$ cat src/rtl/tow_engine.sv
// tow_engine: tug-of-war game core (button sync, random-delay round FSM, marker scoring, LED drive)
// Ports:
//   clk     in   1      game clock
//   rst     in   1      asynchronous, active-low reset
//   pbl     in   1      left push-button, raw
//   pbr     in   1      right push-button, raw
//   led     out  LED_W  registered track display (bit LED_W-1 = left end)
//   go      out  1      high while the round is armed
//   winner  out  2      {left,right} match winner, 2'b00 while playing
// Optional feature: define TOW_TIMEOUT_EN to void an armed round after 64 idle ticks.
module tow_engine #(
    parameter int          LED_W     = 7,
    parameter int          TICK_DIV  = 256,
    parameter int          WAIT_W    = 5,
    parameter logic [7:0]  LFSR_SEED = 8'hA5
) (
    input  logic             clk,
    input  logic             rst,
    input  logic             pbl,
    input  logic             pbr,
    output logic [LED_W-1:0] led,
    output logic             go,
    output logic [1:0]       winner
);
    localparam int C  = (LED_W - 1) / 2;
    localparam int PW = $clog2(LED_W);
    localparam int TW = $clog2(TICK_DIV + 1);
    localparam int CW = WAIT_W + 4;
    localparam logic [LED_W-1:0] LOW_M  = LED_W'((1 << C) - 1);
    localparam logic [LED_W-1:0] HIGH_M = LOW_M << (LED_W - C);

    typedef enum logic [1:0] {IDLE, WAIT, ARMED, WON} state_t;

    state_t          state, state_d;
    logic [2:0]      ls, rs;
    logic [TW-1:0]   tcnt;
    logic [7:0]      lfsr;
    logic [PW-1:0]   pos, pos_d;
    logic [CW-1:0]   wait_cnt, wait_d, reload;
    logic [1:0]      winner_d;
    logic [LED_W-1:0] led_d;
    logic            tick, pl, pr, single, left_pt, right_pt;
`ifdef TOW_TIMEOUT_EN
    logic [5:0]      to_cnt, to_d;
`endif

    assign tick   = tcnt == TW'(TICK_DIV - 1);
    assign pl     = ls[1] & ~ls[2];
    assign pr     = rs[1] & ~rs[2];
    assign single = pl ^ pr;
    assign reload = CW'(8) + CW'(lfsr[WAIT_W-1:0]);
    assign go     = state == ARMED;
    // A press while waiting is a false start and scores for the opponent.
    assign left_pt  = single & ((state == ARMED & pl) | (state == WAIT & pr));
    assign right_pt = single & ((state == ARMED & pr) | (state == WAIT & pl));

    // Sync flops reset high so a button held through reset never looks like a fresh press.
    always_ff @(posedge clk or negedge rst) begin
        if (!rst) begin
            ls   <= 3'b111;
            rs   <= 3'b111;
            tcnt <= '0;
            lfsr <= LFSR_SEED;
        end else begin
            ls   <= {ls[1:0], pbl};
            rs   <= {rs[1:0], pbr};
            tcnt <= tick ? '0 : tcnt + 1'b1;
            lfsr <= {lfsr[6:0], lfsr[7] ^ lfsr[5] ^ lfsr[4] ^ lfsr[3]};
        end
    end

    always_ff @(posedge clk or negedge rst) begin
        if (!rst) begin
            state    <= IDLE;
            pos      <= PW'(C);
            wait_cnt <= '0;
            winner   <= 2'b00;
            led      <= LED_W'(1) << C;
`ifdef TOW_TIMEOUT_EN
            to_cnt   <= '0;
`endif
        end else begin
            state    <= state_d;
            pos      <= pos_d;
            wait_cnt <= wait_d;
            winner   <= winner_d;
            led      <= led_d;
`ifdef TOW_TIMEOUT_EN
            to_cnt   <= to_d;
`endif
        end
    end

    always_comb begin
        state_d  = state;
        pos_d    = pos;
        wait_d   = wait_cnt;
        winner_d = winner;
`ifdef TOW_TIMEOUT_EN
        to_d     = '0;
`endif
        case (state)
            IDLE: begin
                if (tick) begin
                    wait_d  = reload;
                    state_d = WAIT;
                end
            end
            WAIT: begin
                if (pl | pr) begin
                    wait_d = reload;
                end else if (tick) begin
                    wait_d = wait_cnt - 1'b1;
                    if (wait_cnt == CW'(1)) state_d = ARMED;
                end
            end
            ARMED: begin
`ifdef TOW_TIMEOUT_EN
                to_d = to_cnt;
`endif
                if (pl | pr) begin
                    wait_d  = reload;
                    state_d = WAIT;
`ifdef TOW_TIMEOUT_EN
                end else if (tick) begin
                    to_d = to_cnt + 1'b1;
                    if (to_cnt == 6'd63) begin
                        wait_d  = reload;
                        state_d = WAIT;
                    end
`endif
                end
            end
            default: begin
                if (ls[1] & rs[1]) begin
                    state_d  = IDLE;
                    pos_d    = PW'(C);
                    winner_d = 2'b00;
                end
            end
        endcase
        // Scoring at the track end ends the match instead of moving the marker.
        if (left_pt) begin
            if (pos == PW'(LED_W - 1)) begin
                state_d  = WON;
                winner_d = 2'b10;
            end else begin
                pos_d = pos + 1'b1;
            end
        end else if (right_pt) begin
            if (pos == '0) begin
                state_d  = WON;
                winner_d = 2'b01;
            end else begin
                pos_d = pos - 1'b1;
            end
        end
        led_d = state_d == WON ? (winner_d[1] ? HIGH_M : LOW_M) : LED_W'(1) << pos_d;
    end
endmodule
$ cat config.mk
export PLATFORM = asap7
export DESIGN_NAME = tow_engine
export DESIGN_NICKNAME = d
export VERILOG_FILES = /design/src/rtl/tow_engine.sv
export SDC_FILE = /design/constraint.sdc
export NUM_CORES = 1
export LEC_CHECK = 0
export BUFFER_PORTS_ARGS = -buffer_cell BUFx2_ASAP7_75t_R
export CELL_PAD_IN_SITES_DETAIL_PLACEMENT = 0
export CELL_PAD_IN_SITES_GLOBAL_PLACEMENT = 2
export CORE_ASPECT_RATIO = 1.75
export CORE_MARGIN = 1
export CORE_UTILIZATION = 46
export CORNER = BC
export DETAILED_ROUTE_END_ITERATION = 10
export GPL_TIMING_DRIVEN = 0
export PLACE_DENSITY_LB_ADDON = 0.15
export SYNTH_ARGS = -nofsm -noshare
export SYNTH_HDL_FRONTEND = slang
export SYNTH_SLANG_ARGS = --single-unit
$ cat constraint.sdc
# times in ps, capacitances in fF
create_clock -name clk -period 515 [get_ports clk]
set_input_delay 25.75 -clock clk [delete_from_list [all_inputs] [get_ports clk]]
set_output_delay 25.75 -clock clk [all_outputs]
set_load 2 [all_outputs]
### Word level (Yosys, flattened, before mapping)

Cells that the tools add are included.

* eq/ne operators: 9
* add/sub/neg operators: 5
* reduce and logical (&&, ||, !) cells: 5
* bitwise logic cells: 18
* shift-type cells: 1
* mux-type cells: 31

Operators with widths (count)
* $mux W9: 5
* $mux W2: 16
* $pmux W9 S3: 1
* $mux W3: 6
* $mux W7: 2
* $add A9 B1 Y9 const B: 1
* $and A1 B1 Y1: 9
* $eq A9 B1 Y1 const B: 1
* $eq A9 B8 Y1 const B: 1
* $sub A9 B1 Y9 const B: 1
* $shl A1 B3 Y7 const A: 1
* $add A4 B5 Y6 const A: 1
* $pmux W2 S3: 1
* $eq A2 B2 Y1 const B: 2
* $reduce_and A4 Y1: 1
* $xor A1 B1 Y1: 4
* $add A3 B1 Y3 const B: 1
* $eq A3 B3 Y1 const B: 1
* $logic_not A3 Y1: 1
* $ne A3 B2 Y1 const B: 1
* $or A1 B1 Y1: 3
* $reduce_bool A3 Y1: 1
* $reduce_or A3 Y1: 1
* $sub A3 B1 Y3 const B: 1
* 5 further kinds: 6

* output and inout bits: 10
* register bits after elaboration: 46
* logic and storage cells: 78
* bits of input ports: 4

### Depth between registers and ports, before layout

Gate-level depths: netlist (run 1).

* depth in word-level cells: 10
* gate-level depth with buffers: 9
* gate-level depth less buffers: 7

### Worst setup path before layout (run 1)

No wires, ideal clock.

* path type: register -> register
* from: register rs[1]
* to: register led[3]
* slack: 289.9 ps
* arrival: 210.3 ps
* stages on the path, launching flop included: 10
* path through: DFFASRHQNx1 > INVx4 > OA211x2 > BUFx6f > AO22x2 > AND4x1 > OR4x1 > BUFx6f > NOR2x2 > AND3x2

* elaborated cells on any way between the ends: 27
* those cells by class: eq/ne (1); shift (1); mux (15); bitwise (10)

RTL lines
* start, declared: RTL line 35 `logic [2:0] ls, rs;`
* start signal, assigned: RTL line 66 `rs <= {rs[1:0], pbr};`
* $and A1 B1 Y1 (on tied branches): RTL line 135, 49
* $mux W3 / $and A1 B1 Y1 (equally long branches): RTL line 135, 55
* $mux W3 / $or A1 B1 Y1 (equally long branches): RTL line 102, 55
* $mux W3 / $and A1 B1 Y1 (equally long branches): RTL line 151, 55
* $mux W3: RTL line 150 `end else if (right_pt) begin`
* $mux W3 *: RTL line 143 `if (left_pt) begin`
* via pos_d[2]: RTL line 38 `logic [PW-1:0] pos, pos_d;`
* $shl A1 B3 Y7 *: RTL line 158 `led_d = state_d == WON ? (winner_d[1] ? HIGH_M : LOW_M) : LED_W'(1) << pos_d;`
* $mux W7 *: RTL line 158
* via led_d[3]: RTL line 41 `logic [LED_W-1:0] led_d;`
* end signal, assigned: RTL line 78 `led <= LED_W'(1) << C;`
* end signal, assigned: RTL line 87 `led <= led_d;`
* end, declared: RTL line 21 `output logic [LED_W-1:0] led,`

Mark *: on every way through the listed nets, which the timed path passes. The rest lies on a longest branch.
A chain may end at the register's enable or synchronous reset.

### Final worst setup path (run 1)

Same ends and word-level chain as after synthesis.

==> results of run 1 <==
worst paths after layout:
path                             from       to  slack (ps)
worst max-delay path            rs[1]   led[3]         275
worst min-delay path              pbr    rs[0]           3
worst max register to register  rs[1]   led[3]         275
worst min register to register  rs[0]    rs[1]          29
max in group asynchronous         rst   pos[1]         434
min in group asynchronous         rst  lfsr[6]           6
synthesized netlist by cell type (all sizes together):
cell,n
AO221,1
XOR2,6
TIEHI,1
NOR3,1
AOI21,5
NOR2,6
AO32,4
AND5,2
AOI22,3
AND2,10
OA21,9
AO21,18
NAND2,4
AO22,6
OR4,4
AOI221,1
OR2,4
INV,35
AO33,1
BUF,5
AOI211,2
AND4,4
OA211,5
AND3,12
OR3,7
XNOR2,2
DFFASRHQN,46
OAI21,7
sequential cells by signal, indices dropped and copies added, names as in the netlist:
name,flops
led,7
lfsr,8
ls,3
pos,3
rs,3
state,2
tcnt,9
wait_cnt,9
winner,2
cells by family after synthesis:
logic type,synth area share [%]
other,0.131
AO/OA/AOI/OAI,21.3
buffers and inverters,6.53
XOR/XNOR,3.85
AND/OR/NAND/NOR,15.8
flip-flops,52.4
per-layer routing:
| layer | global-route usage, % | wire [um] | vias up |
|---|---|---|---|
| M1 | - | - | 818 |
| M2 | 11.0 | 174 | 1193 |
| M3 | 16.0 | 329 | 52 |
| M4 | 1.57 | 21 | 13 |
| M5 | 2.35 | 14 | 0 |
| M6 | 0 | 0 | 0 |
| M7 | 0 | 0 | - |
power groups by stage:
stage,sequential [uW],combinational [uW],clock [uW]
final,81.9,9.51,76.1
after global routing,82.0,10.3,81.6
after CTS,82.0,9.45,77.9
after detailed placement,84.6,8.81,0
after global placement,84.6,8.72,0
after floorplan,84.5,5.30,0
through the flow:
stage	hold WS [ps]	instances	setup WS, ps
CTS	1.39	363	275
global route	1.24	363	269
detailed placement	27.0	351	278
floorplan	-0.0417	256	290
global placement	26.8	351	279
finish	2.74	363	275
critical path, stage by stage, from the launching register on:
cell	delay (ps)
DFFASRHQNx1	57
INVx4	9
OA211x2	27
BUFx6f	15
AO22x2	25
AND4x1	17
OR4x1	29
BUFx6f	16
NOR2x2	9
AND3x2	21
repair_timing:
item	CTS	global route
hold buffers	4	0
resized for setup	0	0
endpoints found under the setup margin	0	0
setup buffers	0	0
endpoints found under the hold margin	2	0
area by class of cell:
cell class | instances | area (um2)
sequential | 46 | 17.4
multi-input combinational | 124 | 13.6
tie | 46 | 2.01
buffer | 5 | 0.569
clock buffer | 5 | 0.510
fill | 404 | 30.9
timing repair buffer | 17 | 1.24
inverter | 35 | 1.60
clock inverter | 3 | 0.292
tap | 82 | 2.39
==> results_dict.tcl, run 1 <==
set metrics [dict create \
    final_util_pct 56.3 \
    numCtsBuffers 5 \
    p_seq_share_pct 48.9 \
    min_delay_path_depth 3 \
    peakVddDrop_mv 1.88 \
    max-slew-margin-rel_pct 45.4 \
    p_switching_uw 56.7 \
    status "finished, final reports clean" \
    grt_max_degree 47 \
    htree_num_levels 2 \
    leakagePower_uw 0.0196 \
    dpl.hpwl_um 423 \
    cts_tree "built" \
    finalHoldViolations 0 \
    comb_power_share_pct 5.7 \
    initial_core_util_pct 47.2 \
    clock_latency_ps 44 \
    clock_power_share_pct 45.4 \
    critPathArrivalTime_ps 272 \
    skew_ps 3.13 \
    cap_violations 0 \
    power.density_nw_per_um2 4220 \
    ctsLongestPathBuffers 2 \
    vias 2076 \
    final_max_slew_viol_count 0 \
    p_sw_share_pct 33.8 \
    ys_types 39 \
    ys_seq_elements 46 \
    ioPinCount 14 \
    ys_seq_area_share_pct 52.4 \
    worstPathRequired_ps 547 \
    criticalPathCategory "flip-flop to flip-flop" \
    gr-total-overflow 0 \
    wl_per_cell_um 1.48 \
    finalInstanceArea_um2 39.7 \
    placed_area_um2 38.6 \
    antenna_cells 0 \
    worst-r2r-cell-count 9 \
    syn2layout_area_growth_pct 19.2 \
    worst_pin_slew_ps 175 \
    finalSetupTns_ps 0 \
    synth_area_um2 33.3 \
    io_buffers 13 \
    gp_congestion 0.525 \
    yosys.area.top_type "DFFASRHQNx1" \
    std_cell_rows 41 \
    cts-root-buf "BUFx4" \
    layout-drive-gt1-share_pct 27.8 \
    crit_fanout 7 \
    dieWidth_um 8.43 \
    start_kind "flip-flop" \
    drc 0 \
    min_path_type "primary input to flip-flop" \
    routed_wirelength_um 539 \
    p_int_uw 111 \
    drtPass1Iterations 2 \
    final_nets 284 \
    rsz0062_at_grt "false" \
    finalPower_uw 168 \
    fmax_mhz 4170 \
    viasPerCell 5.72 \
    die_y_um 13.3 \
    antenna_left 0 \
    grt_pass1_vias 2040 \
    syn_area_per_cell_um2 0.158 \
    clk_pin_slew_ps 21 \
    grt_usage_pct 6.48 \
    syn_inst 211 \
    cts.sinks 46 \
    setup_viol 0 \
    fin_crit_ps 240 \
    ys_top_cells_by_area "DFFASRHQNx1 52%, INVx1 4.2%, AO21x1 3.9%" \
    yosysWarnings 1 \
    cp-end-kind "flip-flop" \
    drtIter0Drc 23 \
    core_area_um2 70.5 \
    grt_pass1_wl_um 912 \
    synth_top_area_share_pct 52.4 \
    layout_common_cells "46 x DFFASRHQNx1, 46 x TIEHIx1, 32 x INVx1" \
    fin_crit_sh_pct 46.6 \
    die_area_um2 112 \
]
(Power assumes the default switching activity.)
==> run 2: changes to the inputs <==
Settings changed: CORE_UTILIZATION 46 to 39.
Clock period 515 ps to 200 ps, I/O delays scaled along.
==> results_dict.tcl, run 2 (synthesis gave the netlist of run 1 again) <==
set metrics [dict create \
    status "complete, but fails checks" \
    violations "setup timing" \
    cap_violations 0 \
    crit_chain "INVx4, OA211x2, AO22x2, AND3x1, OR4x1, BUFx6f, NOR2x2, AND3x2" \
    ctsLongestPathBuffers 2 \
    drc 0 \
    place_inst 357 \
    cts_tree "built" \
    grt_max_degree 47 \
    start_kind "flip-flop" \
    setup_viol 21 \
    vias 2164 \
    gp_congestion 0.525 \
    timing.final.ws_setup_ps -26.9 \
    power.density_nw_per_um2 10300 \
    fin_cells 398 \
    syn2layout_area_growth_pct 28.5 \
    layout-drive-gt1-share_pct 36.1 \
    max-slew-margin-rel_pct 48.1 \
    finalPower_uw 440 \
    wl_per_cell_um 1.45 \
    criticalPathCategory "flip-flop to flip-flop" \
    clk_pin_slew_ps 22 \
    worst_pin_slew_ps 166 \
    antenna_cells 0 \
    crit_fanout 7 \
    crit_path_start "rs[1]" \
    fmax_mhz 4410 \
    io_buffers 13 \
    critPathArrivalTime_ps 259 \
    layout_common_cells "46 x DFFASRHQNx1, 46 x TIEHIx1, 30 x INVx1" \
    cp_slowest_cell "DFFASRHQNx1" \
    clock_latency_ps 45 \
    routed_wirelength_um 578 \
    viasPerCell 5.44 \
    rsz0062_at_grt "true" \
    r2r_start "rs[1]" \
    htree_num_levels 2 \
    cp-end-kind "flip-flop" \
    finalHoldViolations 0 \
    n_fill_cell 491 \
    slowest_delay_ps 57 \
    multi_input_area_um2 13.7 \
    regArea_um2 17.4 \
    final_nets 313 \
    grt_usage_pct 6.19 \
    fin_crit_ps 227 \
    drtIter0Drc 19 \
    grt_pass1_vias 2182 \
    die_y_um 14.2 \
    cts-root-buf "BUFx4" \
    worstPathRequired_ps 232 \
    std_cell_rows 44 \
    final_max_slew_viol_count 0 \
    core_area_um2 82.1 \
    leakagePower_uw 0.0232 \
    grt_pass1_wl_um 984 \
    peakVddDrop_mv 4.43 \
    ioPinCount 14 \
    numCtsBuffers 5 \
    fin_crit_sh_pct 113 \
    reg_top3 "tcnt (9), wait_cnt (9), lfsr (8)" \
    min_path_type "primary input to async pin" \
    place_ws_ps -35.4 \
    die_area_um2 128 \
    drtPass1Iterations 4 \
    antenna_left 0 \
    initial_core_util_pct 40.5 \
    skew_ps 4.90 \
    dieWidth_um 8.98 \
    dpl.hpwl_um 415 \
    gr-total-overflow 0 \
    cts.sinks 46 \
]
[run 2: changes by cell type in the layout (fill, tap and decap cells not counted)]
cell    delta
AO21x1     -1
BUFx3     +18
INVx1      -2
AO22x2     +1
AO21x2     +1
BUFx2      +4
BUFx6f     +5
BUFx4f     +2
AO22x1     -1
INVx2      +2
OR4x1      -1
OR4x2      +1
[run 2: final cells by class]
class | count | share of cell area [%]
clock buffers | 5 | 1.19
clock inverters | 3 | 0.682
tie cells | 46 | 4.71
plain buffers | 4 | 1.16
multi-input cells | 124 | 32.0
well taps | 88 | 6.00
inverters | 35 | 3.82
flip-flops and latches | 46 | 40.8
repair buffers | 47 | 9.68
[run 2: what timing repair did]
| item | in CTS | in global routing |
|---|---|---|
| pin swaps | 19 | 8 |
| setup buffers | 23 | 2 |
| endpoints found under the hold margin | 10 | 0 |
| endpoints found under the setup margin | 22 | 21 |
| resized for setup | 4 | 3 |
| hold buffers | 9 | 0 |
[run 2: worst max-delay path: cells and delay by family, from the launching register on]
kind | cells | cell delay [ps]
flip-flops | 1 | 57
buffers and inverters | 2 | 22
AND/OR/NAND/NOR | 4 | 73
AO/OA/AOI/OAI | 2 | 60
[run 2: per-stage QoR]
step           instance area [um2]  util, %  setup TNS [ps]  hold WS (ps)
2_1_floorplan                 35.3        -            -145         -15.8
3_3_place_gp                  38.8     47.3            -389          11.0
3_5_place_dp                  38.8     47.3            -393          11.1
4_1_cts                       42.5     51.8            -242          8.71
5_1_grt                       42.8     52.1            -464          8.44
6_report                      42.8     52.1            -353          4.49
[run 2: final timing paths]
kind / cells after the start / slack [ps] / endpoint
max: 8 / -27 / led[3]
min: 2 / 4 / lfsr[6]
max reg2reg: 8 / -27 / led[3]
min reg2reg: 1 / 30 / ls[1]
max in group asynchronous: 2 / 129 / pos[1]
min in group clk: 5 / 10 / ls[0]
[run 2: per-layer routing]
| layer | wire, um | part of all wire [%] | track usage, % | vias to the layer above |
|---|---|---|---|---|
| M1 | - | - | - | 876 |
| M2 | 181 | 31 | 10.2 | 1224 |
| M3 | 358 | 62 | 15.6 | 49 |
| M4 | 19 | 3.3 | 1.36 | 15 |
| M5 | 17 | 2.9 | 2.18 | 0 |
| M6 | 0 | 0 | 0 | 0 |
| M7 | 0 | 0 | 0 | - |
[run 2: report_power, final]
group          total, uW  switching, uW  leakage (uW)  internal (uW)
logic               32.9           21.6        0.0178           11.2
registers            211           2.19       0.00482            209
clock network        197            125      0.000609           72.0
==> run 3: changes to the inputs <==
Settings changed: CORE_UTILIZATION 39 to 43, SKIP_LAST_GASP set to 1.
Clock period 200 ps to 237 ps, I/O delays scaled along.
==> results_dict.tcl, run 3 (synthesis gave the netlist of run 1 again) <==
set metrics [dict create \
    fin_hold_ws_ps 5.23 \
    core_area_um2 74.7 \
    clock_power_share_pct 45.3 \
    regArea_um2 17.4 \
    layout-drive-gt1-share_pct 31.7 \
    peakVddDrop_mv 3.18 \
    worst-r2r-setup-slack_ps 4 \
    min_path_type "primary input to async pin" \
    vias 2185 \
    io_buffers 13 \
    wl_per_cell_um 1.50 \
    die_area_um2 118 \
    gr-total-overflow 0 \
    worst-r2r-cell-count 8 \
    numCtsBuffers 5 \
    crit_fanout 6 \
    cap_violations 0 \
    clock_latency_ps 44 \
    cts-root-buf "BUFx4" \
    multi_input_area_um2 13.7 \
    power.density_nw_per_um2 8990 \
    reg_top3 "tcnt (9), wait_cnt (9), lfsr (8)" \
    layout_common_cells "46 x DFFASRHQNx1, 46 x TIEHIx1, 31 x INVx1" \
    fmax_mhz 4300 \
    dpl.hpwl_um 418 \
    cts.sinks 46 \
    criticalPathCategory "flip-flop to flip-flop" \
    finalSetupTns_ps 0 \
    drtPass1Iterations 2 \
    skew_ps 3.65 \
    grt_usage_pct 6.29 \
    clk_pin_slew_ps 22 \
    grt_pass1_vias 2112 \
    viasPerCell 5.80 \
    worstPathRequired_ps 269 \
    die_y_um 13.6 \
    fin_crit_sh_pct 98.1 \
    finalHoldViolations 0 \
    start_kind "flip-flop" \
    p_switching_uw 124 \
    rsz0062_at_grt "false" \
    final_max_slew_viol_count 0 \
    cp-end-kind "flip-flop" \
    ioPinCount 14 \
    antenna_left 0 \
    final_util_pct 54.5 \
    grt_pass1_wl_um 939 \
    ctsLongestPathBuffers 2 \
    leakagePower_uw 0.0209 \
    finalPower_uw 366 \
    syn2layout_area_growth_pct 22.3 \
    p_sw_share_pct 33.9 \
    max-slew-margin-rel_pct 47.3 \
    comb_power_share_pct 6.1 \
    drc 0 \
    final_nets 296 \
    setup_viol 0 \
    htree_num_levels 2 \
    n_fill_cell 440 \
    p_seq_share_pct 48.6 \
    status "finished, final reports clean" \
    routed_wirelength_um 564 \
    critPathArrivalTime_ps 264 \
    std_cell_rows 42 \
    cts_tree "built" \
    antenna_cells 0 \
    place_inst 353 \
    grt_max_degree 47 \
    drtIter0Drc 45 \
    worst_pin_slew_ps 169 \
    fin_cells 377 \
    gp_congestion 0.511 \
    dieWidth_um 8.65 \
    p_int_uw 242 \
    initial_core_util_pct 44.6 \
    fin_crit_ps 233 \
]
[run 3: changes by cell type in the layout (fill, tap and decap cells not counted), sizes merged]
cell,before,now
BUF,56,39
[run 3: final timing paths]
check | end | startpoint
max in group asynchronous | pos[1] | rst
min in group clk | rs[0] | pbr
hold reg to reg | ls[1] | ls[0]
hold / removal | wait_cnt[4] | rst
setup reg to reg | led[3] | rs[1]
setup / recovery | led[3] | rs[1]
[run 3: metrics by stage]
step | worst slack [ps] | cell area [um2]
2_1_floorplan | 11.9 | 35.3
3_3_place_gp | 0.364 | 38.7
3_5_place_dp | -0.496 | 38.7
4_1_cts | 0.934 | 40.6
5_1_grt | 0.973 | 40.7
6_report | 4.42 | 40.7
[run 3: power groups by stage]
stage / registers (uW) / logic [uW] / clock network, uW
finish: 178 / 22.2 / 166
global route: 178 / 24.2 / 177
CTS: 178 / 22.9 / 170
detailed placement: 184 / 19.2 / 0
global placement: 184 / 19.0 / 0
floorplan: 184 / 11.5 / 0
[run 3: critical path, stage by stage, from the launching register on]
cell	delay (ps)
DFFASRHQNx1	56
BUFx3	20
OR4x2	38
AND3x1	16
OA21x2	12
OR4x1	29
BUFx6f	16
NOR2x2	9
AND3x2	21
[run 3: repair_timing]
item / CTS / global route
hold buffers: 9 / 0
gates resized for setup: 1 / 2
setup buffers: 5 / 3
pin swaps: 2 / 3
hold endpoints to repair: 4 / 0
setup endpoints to repair: 2 / 12
[run 3: layer usage]
metal,routed length (um),vias to the layer above,GRT usage (%)
M4,22,14,1.45
M6,0,0,0
M7,0,-,0
M5,14,0,2.26
M2,177,1267,9.79
M1,-,842,-
M3,349,62,16.5
[run 3: area by class of cell]
type                            count  share of cell area, %
Clock inverter                      3                  0.716
Inverter                           35                   3.98
Buffer                              4                   1.04
Tap cell                           84                   6.02
Tie cell                           46                   4.94
Sequential cell                    46                   42.8
Timing Repair Buffer               30                   5.66
Multi-Input combinational cell    124                   33.6
Clock buffer                        5                   1.25
